[src/rtl/stream_eos_sink.sv]
// Stream sink: starts a circuit through its control handshake, then consumes CHANNELS
// {field0, EOS} streams while keeping per-channel counts and wrap-around sums.
module stream_eos_sink #(
    parameter int          DATA_WIDTH     = 64,
    parameter int          CHANNELS       = 1,
    parameter int          CNT_WIDTH      = 32,
    parameter int          READY_MODE     = 0,
    parameter logic [15:0] LFSR_SEED      = 16'hACE1,
    parameter int          TIMEOUT_CYCLES = 1024
) (
    input  logic                           clock,
    input  logic                           reset,
    output logic                           inCtrl_valid,
    input  logic                           inCtrl_ready,
    input  logic                           outCtrl_valid,
    output logic                           outCtrl_ready,
    input  logic [CHANNELS-1:0]            in_valid,
    output logic [CHANNELS-1:0]            in_ready,
    input  logic [CHANNELS*DATA_WIDTH-1:0] in_data_field0,
    input  logic [CHANNELS-1:0]            in_data_field1,
    output logic [CHANNELS*CNT_WIDTH-1:0]  count,
    output logic [CHANNELS*DATA_WIDTH-1:0] sum,
    output logic [CHANNELS-1:0]            eos_seen,
    output logic                           done,
    output logic [1:0]                     error
);

    typedef enum logic [2:0] {S_RESET, S_START, S_RUN, S_DONE, S_FAIL} state_t;

    localparam int WD_W = (TIMEOUT_CYCLES > 1) ? $clog2(TIMEOUT_CYCLES + 1) : 1;
    localparam logic [WD_W-1:0] WD_LIMIT = WD_W'(TIMEOUT_CYCLES);

    state_t                state_reg;
    logic [15:0]           lfsr_reg;
    logic [15:0]           lfsr_next;
    logic [WD_W-1:0]       wd_reg;
    logic [WD_W-1:0]       wd_next;
    logic                  ctrl_seen_reg;
    logic                  ctrl_seen_next;
    logic [CHANNELS-1:0]   eos_reg;
    logic [CHANNELS-1:0]   eos_next;
    logic [1:0]            error_reg;
    logic [CNT_WIDTH-1:0]  count_reg [CHANNELS];
    logic [DATA_WIDTH-1:0] sum_reg   [CHANNELS];

    logic [CHANNELS-1:0]   ready_pattern;
    logic [CHANNELS-1:0]   xfer;
    logic [CHANNELS-1:0]   post_hit;
    logic [CHANNELS-1:0]   eos_hit;
    logic [CHANNELS-1:0]   data_hit;
    logic                  ctrl_xfer;
    logic                  any_xfer;

    generate
        for (genvar gi = 0; gi < CHANNELS; gi++) begin : g_chan
            if (READY_MODE == 1) begin : g_lfsr_ready
                assign ready_pattern[gi] = lfsr_reg[gi % 16];
            end else begin : g_always_ready
                assign ready_pattern[gi] = 1'b1;
            end
            assign xfer[gi]     = in_valid[gi] & in_ready[gi];
            // Anything arriving after EOS is a protocol violation and leaves the counters alone.
            assign post_hit[gi] = xfer[gi] & eos_reg[gi];
            assign eos_hit[gi]  = xfer[gi] & ~eos_reg[gi] & in_data_field1[gi];
            assign data_hit[gi] = xfer[gi] & ~eos_reg[gi] & ~in_data_field1[gi];
            assign count[gi*CNT_WIDTH +: CNT_WIDTH]   = count_reg[gi];
            assign sum[gi*DATA_WIDTH +: DATA_WIDTH]   = sum_reg[gi];
        end
    endgenerate

    always_comb begin
        in_ready = '0;
        case (state_reg)
            S_RUN:   in_ready = ready_pattern;
            S_DONE:  in_ready = '1;
            default: in_ready = '0;
        endcase
    end

    assign inCtrl_valid   = (state_reg == S_START);
    assign outCtrl_ready  = (state_reg == S_RUN) & ~ctrl_seen_reg;
    assign done           = (state_reg == S_DONE);
    assign eos_seen       = eos_reg;
    assign error          = error_reg;

    assign ctrl_xfer      = outCtrl_valid & outCtrl_ready;
    assign any_xfer       = (|xfer) | ctrl_xfer;
    assign eos_next       = eos_reg | eos_hit;
    assign ctrl_seen_next = ctrl_seen_reg | ctrl_xfer;
    assign wd_next        = wd_reg + WD_W'(1);
    // Fibonacci taps 16,14,13,11 with the feedback entering bit 0.
    assign lfsr_next      = {lfsr_reg[14:0], lfsr_reg[15] ^ lfsr_reg[13] ^ lfsr_reg[12] ^ lfsr_reg[10]};

    always_ff @(posedge clock) begin
        if (!reset) begin
            state_reg     <= S_RESET;
            lfsr_reg      <= LFSR_SEED;
            wd_reg        <= '0;
            ctrl_seen_reg <= 1'b0;
            eos_reg       <= '0;
            error_reg     <= 2'b00;
            for (int i = 0; i < CHANNELS; i++) begin
                count_reg[i] <= '0;
                sum_reg[i]   <= '0;
            end
        end else begin
            case (state_reg)
                S_RESET: state_reg <= S_START;
                S_START: begin
                    wd_reg <= '0;
                    if (inCtrl_ready) state_reg <= S_RUN;
                end
                S_RUN: begin
                    lfsr_reg      <= lfsr_next;
                    ctrl_seen_reg <= ctrl_seen_next;
                    eos_reg       <= eos_next;
                    for (int i = 0; i < CHANNELS; i++) begin
                        if (data_hit[i]) begin
                            if (count_reg[i] != '1) count_reg[i] <= count_reg[i] + CNT_WIDTH'(1);
                            sum_reg[i] <= sum_reg[i] + in_data_field0[i*DATA_WIDTH +: DATA_WIDTH];
                        end
                    end
                    if (|post_hit) begin
                        error_reg[1] <= 1'b1;
                        state_reg    <= S_FAIL;
                    end else if ((&eos_next) && ctrl_seen_next) begin
                        state_reg <= S_DONE;
                    end else if (any_xfer) begin
                        wd_reg <= '0;
                    end else if ((TIMEOUT_CYCLES != 0) && (wd_next == WD_LIMIT)) begin
                        error_reg[0] <= 1'b1;
                        state_reg    <= S_FAIL;
                    end else begin
                        wd_reg <= wd_next;
                    end
                end
                S_DONE: begin
                    if (|xfer) begin
                        error_reg[1] <= 1'b1;
                        state_reg    <= S_FAIL;
                    end
                end
                default: state_reg <= S_FAIL;
            endcase
        end
    end

endmodule

[config.mk]
export PLATFORM = asap7
export DESIGN_NAME = stream_eos_sink
export DESIGN_NICKNAME = d
export VERILOG_FILES = /design/src/rtl/stream_eos_sink.sv
export SDC_FILE = /design/constraint.sdc
export NUM_CORES = 1
export LEC_CHECK = 0
export BUFFER_PORTS_ARGS = -buffer_cell BUFx2_ASAP7_75t_R
export CAP_MARGIN = 20
export CORE_ASPECT_RATIO = 1.1
export CORE_MARGIN = 2.5
export CORE_UTILIZATION = 53
export CORNER = BC
export CTS_CLUSTER_DIAMETER = 10
export DETAILED_ROUTE_END_ITERATION = 6
export GPL_TIMING_DRIVEN = 0
export PLACE_DENSITY_LB_ADDON = 0.08
export SYNTH_ARGS = -nofsm -noshare
export SYNTH_HDL_FRONTEND = slang
export SYNTH_SLANG_ARGS = --single-unit
export TNS_END_PERCENT = 10
[constraint.sdc]
# times in ps, capacitances in fF
create_clock -name clock -period 390 [get_ports clock]
set_input_delay 78 -clock clock [delete_from_list [all_inputs] [get_ports clock]]
set_output_delay 78 -clock clock [all_outputs]
set_load 2 [all_outputs]
==> flow_summary.ini, run 1 <==
[critical_path]
slowest_stage = DFFHQNx1
cp-end-kind = flop
cpLargestDelayFamily = simple AND/OR/NAND/NOR gates
r2r_setup_slack_ps = 8
cp_slowest_stage_delay_ps = 44
crit_path_cell_trace = OR4x2 -> OR4x1 -> OR4x1 -> OR3x2 -> OR4x2 -> OR5x1 -> BUFx6f -> NAND2x2 -> AND2x4 -> BUFx6f -> AO21x1 -> AO32x2
r2r_end = count_reg[0][27]
arrival_ps = 438
crit_fanout = 10
cp.required_ps = 446
startpoint_type = flop
cp_num_buf_inv = 2
r2r.worst_path.cells = 12
criticalPathCategory = flop to flop
r2r-start = count_reg[0][1]

[routing]
routedWlPerCell_um = 2.75
first_pass_iters = 5
via_count = 15200
drc = 0
wl_mm = 5.07
drtIter0Drc = 364
ant_nets = 0
viasPerCell = 8.24

[yosys]
synth_cell_type_count = 45
seq_area_frac_synth_pct = 19.1
synthFlopType = DFFHQNx1
avgSynthCellArea_um2 = 0.115
yosys_warnings = 1
synth_cells = 1514
async_flop_share_pct = 0
syn_area_um2 = 174
synth_nets = 1585
ys_ff_latch = 114

[clock_network]
cts_tree = done
cts_hold_buf = 0
cts_sinks = 114
clock_latency_ps = 66
cts.root.buffer_cell = BUFx4
clockBufferDepth = 2
cts_max_level = 4
numCtsBuffers = 17
clk_pin_slew_ps = 11

[finish]
largest_register_ffs = 64
diodes = 0
nNetsFinal = 1764
syn_to_final_growth_pct = 12.8
layout_commonest_cell = BUFx2
drive_gt1_share_pct = 44.6
layout_common_cells = BUFx2, AND2x2, INVx1

[min_path]
min_to = ctrl_seen_reg
min_from = outCtrl_valid
hold_class = input pin to flop
whs_path_depth = 3

[floorplan]
die_w_um = 22.3
rows = 69
core_area_um2 = 321
dieArea_um2 = 535
initial_core_util_pct = 54.3
die_h_um = 24.0
pin_count = 173

[timing]
period_share_pct = 97.9
drv_slew = 0
finalSetupTns_ps = 0
min_period_ps = 382
setup_violations = 0
tightestPinTransition_ps = 66.7
fmax_mhz = 2620
finClkSkew_ps = 4.72
relSlewSlack_pct = 79.2
hold_violations = 0

[power]
cellPowerDensity_mw_per_mm2 = 8830
vdd_drop_max_uv = 4620
total_power_mw = 1.74
p_leak_nw = 147

[placed_design]
gp_congestion = 0.666
place_hpwl_mm = 4.16
portBuffers = 156

[global_route]
grt_max_degree = 17
track_usage_pct = 11.0
grt_pass1_vias = 13500
grt-ovfl-total = 0
grt_pass1_wl_mm = 7.46

[status]
status = completed

[flow_run]
maxCapViolCount = 0
==> logic make-up after synthesis <==
family                   share of synthesized area [%]
AND/OR/NAND/NOR                                   30.7
buffers and inverters                             6.57
AO/OA/AOI/OAI                                     32.2
flip-flops                                        19.1
adder cells (fa/ha/maj)                           2.00
XOR/XNOR                                          9.48
==> what timing repair did <==
item | in CTS | in global routing
setup buffers | 1 | 3
resized for setup | 0 | 0
pin swaps | 1 | 1
setup endpoints to repair | 15 | 19
==> routing by layer <==
metal  wire length, um  GRT usage [%]  up-vias
M7                   3              0        -
M5                 227           3.58        4
M2                1820           22.6     8324
M4                 561           4.73      166
M1                   -              -     5765
M3                2460           22.4      924
M6                   0              0        4
==> how the worst max path moves through the flow <==
stage,startpoint,to,slack (ps),depth (start not counted)
finish,count_reg[0][1],count_reg[0][27],8,12
global route,count_reg[0][1],count_reg[0][27],-0.5,12
CTS,count_reg[0][1],count_reg[0][27],2,12
detailed placement,count_reg[0][1],count_reg[0][27],-10,12
global placement,count_reg[0][1],count_reg[0][27],-10,12
floorplan,count_reg[0][1],count_reg[0][27],18,12
==> cells in the mapped netlist (29+ instances only) <==
cell type | count | area, um2
OR2x2 | 43 | 3.76
NAND2x1 | 60 | 5.25
AOI21x1 | 42 | 4.90
INVx1 | 160 | 7.00
XNOR2x2 | 96 | 15.4
AND4x1 | 33 | 3.37
DFFHQNx1 | 114 | 33.2
AND2x2 | 181 | 15.8
OR3x1 | 68 | 5.95
OA211x2 | 51 | 5.95
AO21x1 | 118 | 10.3
OAI21x1 | 69 | 8.05
AND3x1 | 96 | 8.40
AO221x1 | 29 | 4.23
BUFx2 | 52 | 3.79
OR4x1 | 32 | 3.27
OA21x2 | 78 | 7.96
==> metrics by stage <==
| step | std cells | hold WS (ps) | utilization, % | cell area (um2) | setup slack [ps] |
|---|---|---|---|---|---|
| floorplan | 1514 | 35.3 | - | 174 | 18.2 |
| detailed placement | 1808 | 36.6 | 59.1 | 190 | -10.4 |
| CTS | 1841 | 32.9 | 61.2 | 196 | 2.11 |
| finish | 1844 | 35.7 | 61.3 | 197 | 8.06 |
| global placement | 1808 | 36.4 | 59.1 | 190 | -10.2 |
| global route | 1844 | 33.0 | 61.3 | 197 | -0.495 |
==> where the power goes <==
part / leakage (nW) / switching [mW] / total [mW] / internal (mW)
clock network: 6.10 / 0.223 / 0.662 / 0.438
logic: 122 / 0.301 / 0.559 / 0.257
registers: 18.8 / 0.0298 / 0.518 / 0.488
==> worst min-delay path, delay by kind of cell <==
family                 cells  cell delay, ps
and+or+nand+nor            1              13
buffers and inverters      1              12
AOI/OAI and AO/OA          1               8
==> final cells by class <==
type | count | area [um2]
multi-input combinational | 1183 | 130
fill | 1930 | 124
sequential | 114 | 33.2
timing repair buffer | 160 | 11.7
inverter | 160 | 7.00
clock buffer | 26 | 5.89
buffer | 57 | 4.46
tap | 138 | 4.02
clock inverter | 6 | 0.729
(Power assumes the default switching activity.)
==> inputs of run 2 (changes only) <==
--- a/config.mk
+++ b/config.mk
@@ -5,6 +5,7 @@
 export SDC_FILE = /design/constraint.sdc
 export NUM_CORES = 1
 export LEC_CHECK = 0
+export ABC_AREA = 1
 export BUFFER_PORTS_ARGS = -buffer_cell BUFx2_ASAP7_75t_R
 export CAP_MARGIN = 20
 export CORE_ASPECT_RATIO = 1.1
==> run 2 against run 1 <==
Non-clock buffer count down 23. Flip-flop and latch count stayed put. Clock-buffer cell count decreased by 7.
==> flow_summary.ini, run 2 <==
[timing]
finClkSkew_ps = 5.01
finalSetupTns_ps = 0
min_period_ps = 281
rsz0062_at_grt = false
fmax_mhz = 3560
relSlewSlack_pct = 78.2
drv_slew = 0
fin_ws_ps = 109
tightestPinTransition_ps = 69.8
setup_violations = 0
period_share_pct = 71.9
hold_violations = 0

[finish]
fin_area_um2 = 206
seqCellArea_um2 = 33.2
utilization_pct = 60.9
fill_cells = 2030
drive_gt1_share_pct = 26.8
multi_input_comb_area_um2 = 136
largest_register_ffs = 64
layout_common_cells = NAND2x1, INVx1, NOR2x1
diodes = 0
layout_commonest_cell = NAND2x1
syn_to_final_growth_pct = 12.5
nNetsFinal = 1898

[critical_path]
crit_top_cell = NOR2x2
r2r.worst_path.cells = 11
r2r_end = count_reg[0][0]
r2r-start = count_reg[0][0]
r2r_setup_slack_ps = 109
startpoint_type = flop
cp_slowest_stage_delay_ps = 56
arrival_ps = 333
cp_num_buf_inv = 1
cp.required_ps = 442
slowest_stage = DFFHQNx1
cpLargestDelayFamily = simple AND/OR/NAND/NOR gates
cp-end-kind = flop
criticalPathCategory = flop to flop
crit_fanout = 10
crit_path_cell_trace = NOR2x2 -> NAND3x2 -> NOR3x2 -> NAND3x2 -> NOR2x2 -> NAND2x2 -> NOR2x2 -> AOI21x1 -> BUFx12f -> NAND2x1 -> OAI21x1

[global_route]
grt_max_degree = 17
grt_pass1_vias = 13000
grt_pass1_wl_mm = 6.71
track_usage_pct = 9.54
grt-ovfl-total = 0

[min_path]
min_to = count_reg[0][29]
whs_path_depth = 1
min_from = count_reg[0][29]
hold_class = flop to flop

[yosys]
synth_cells = 1636
synthFlopType = DFFHQNx1
synth_cell_type_count = 37
seq_area_frac_synth_pct = 18.2
avgSynthCellArea_um2 = 0.112
yosysMostFrequentCell = NAND2x1
yosys_warnings = 1
synth_top_cells_by_count = NAND2x1, INVx1, NOR2x1
yosysTopAreaCellShare_pct = 18.2
ys_ff_latch = 114
synthTopCellsByArea = DFFHQNx1, NAND2x1, OAI21x1, AOI21x1, NOR2x1
async_flop_share_pct = 0
synth_top_cell_by_area = DFFHQNx1
syn_area_um2 = 183
synth_nets = 1707

[placed_design]
place_hpwl_mm = 3.85
portBuffers = 172
gp_congestion = 0.615
place_area_um2 = 200
pre_cts_slack_ps = 74.4

[routing]
wl_m4_um = 471
routedWlPerCell_um = 2.21
drc = 0
ant_nets = 0
m2Wirelength_mm = 1.56
wl_mm = 4.38
drtIter0Drc = 137
dr_wl_m3_mm = 2.16
viasPerCell = 6.84
via_count = 13600
first_pass_iters = 4
routed.top_layer = M5

[clock_network]
cts_hold_buf = 0
cts_max_level = 4
cts.root.buffer_cell = BUFx4
clk_pin_slew_ps = 13
cts_resized = 0
clock_latency_ps = 64
cts_tree = done
clockBufferDepth = 2
numCtsBuffers = 17
cts_sinks = 114
cts_setup_buffers = 0

[floorplan]
dieArea_um2 = 557
pin_count = 173
initial_core_util_pct = 54.1
die_h_um = 24.5
die_w_um = 22.7
core_area_um2 = 339
rows = 71

[status]
status = completed

[flow_run]
maxCapViolCount = 0

[power]
p_leak_nw = 143
vdd_drop_max_uv = 4990
cellPowerDensity_mw_per_mm2 = 6840
## run 2: changes by cell type after synthesis, moves of 96 or more
cell     change
NAND2x1    +215
NOR2x1     +192
AOI21x1    +143
OAI21x1    +131
AND2x2     -117
AO21x1     -107
INVx1       +96
## run 2: how the worst max path moves through the flow
| stage | cells past startpoint | to | from |
|---|---|---|---|
| final | 11 | count_reg[0][0] | count_reg[0][0] |
| after floorplan | 12 | sum_reg[0][32] | in_data_field0[0] |
| after global routing | 11 | count_reg[0][31] | count_reg[0][0] |
| after global placement | 13 | sum_reg[0][52] | in_data_field0[0] |
| after detailed placement | 13 | sum_reg[0][52] | in_data_field0[0] |
| after CTS | 11 | count_reg[0][21] | count_reg[0][0] |
## run 2: worst register-to-register path, stage by stage, from the launching register on
cell and delay [ps]:
DFFHQNx1 56, NOR2x2 22, NAND3x2 19, NOR3x2 24
NAND3x2 24, NOR2x2 21, NAND2x2 16, NOR2x2 12
AOI21x1 29, BUFx12f 25, NAND2x1 16, OAI21x1 7
## run 2: area by class of cell
class,instances,area share [%]
buffer,22,1.17
clock buffer,19,1.90
clock inverter,13,1.09
inverter,263,5.66
multi-input combinational,1237,65.9
sequential,114,16.1
tap,142,2.01
timing repair buffer,172,6.09
## run 2: power by group
part           internal (mW)  switching [mW]
Combinational          0.144           0.227
Clock                  0.310           0.249
Sequential             0.466          0.0136
Total                  0.920           0.489
## run 2: cell families (layout without fill, tap and decap cells)
| kind of cell | count (synthesis) | in the layout | synth area share, % |
|---|---|---|---|
| xor gates and xnor gates | 141 | 141 | 12.3 |
| DFF | 114 | 114 | 18.2 |
| buffers and inverters | 285 | 489 | 7.68 |
| adders and majority gates | 2 | 2 | 0.183 |
| AOI/OAI and AO/OA | 458 | 458 | 29.2 |
| and+or+nand+nor | 636 | 636 | 32.4 |
## run 2: stage by stage
stage	power, mW	hold WS [ps]	std cells
4_1_cts	1.42	34.6	1982
3_5_place_dp	0.865	34.9	1950
2_1_floorplan	0.793	34.0	1636
3_3_place_gp	0.864	34.7	1950
5_1_grt	1.45	35.5	1982
6_report	1.41	35.2	1982
## run 2: metal layers
layer,track usage (%),vias to the layer above
M1,-,5570
M2,19.5,7278
M3,20.0,572
M4,3.82,142
M5,2.90,0
M6,0,0
M7,0,-
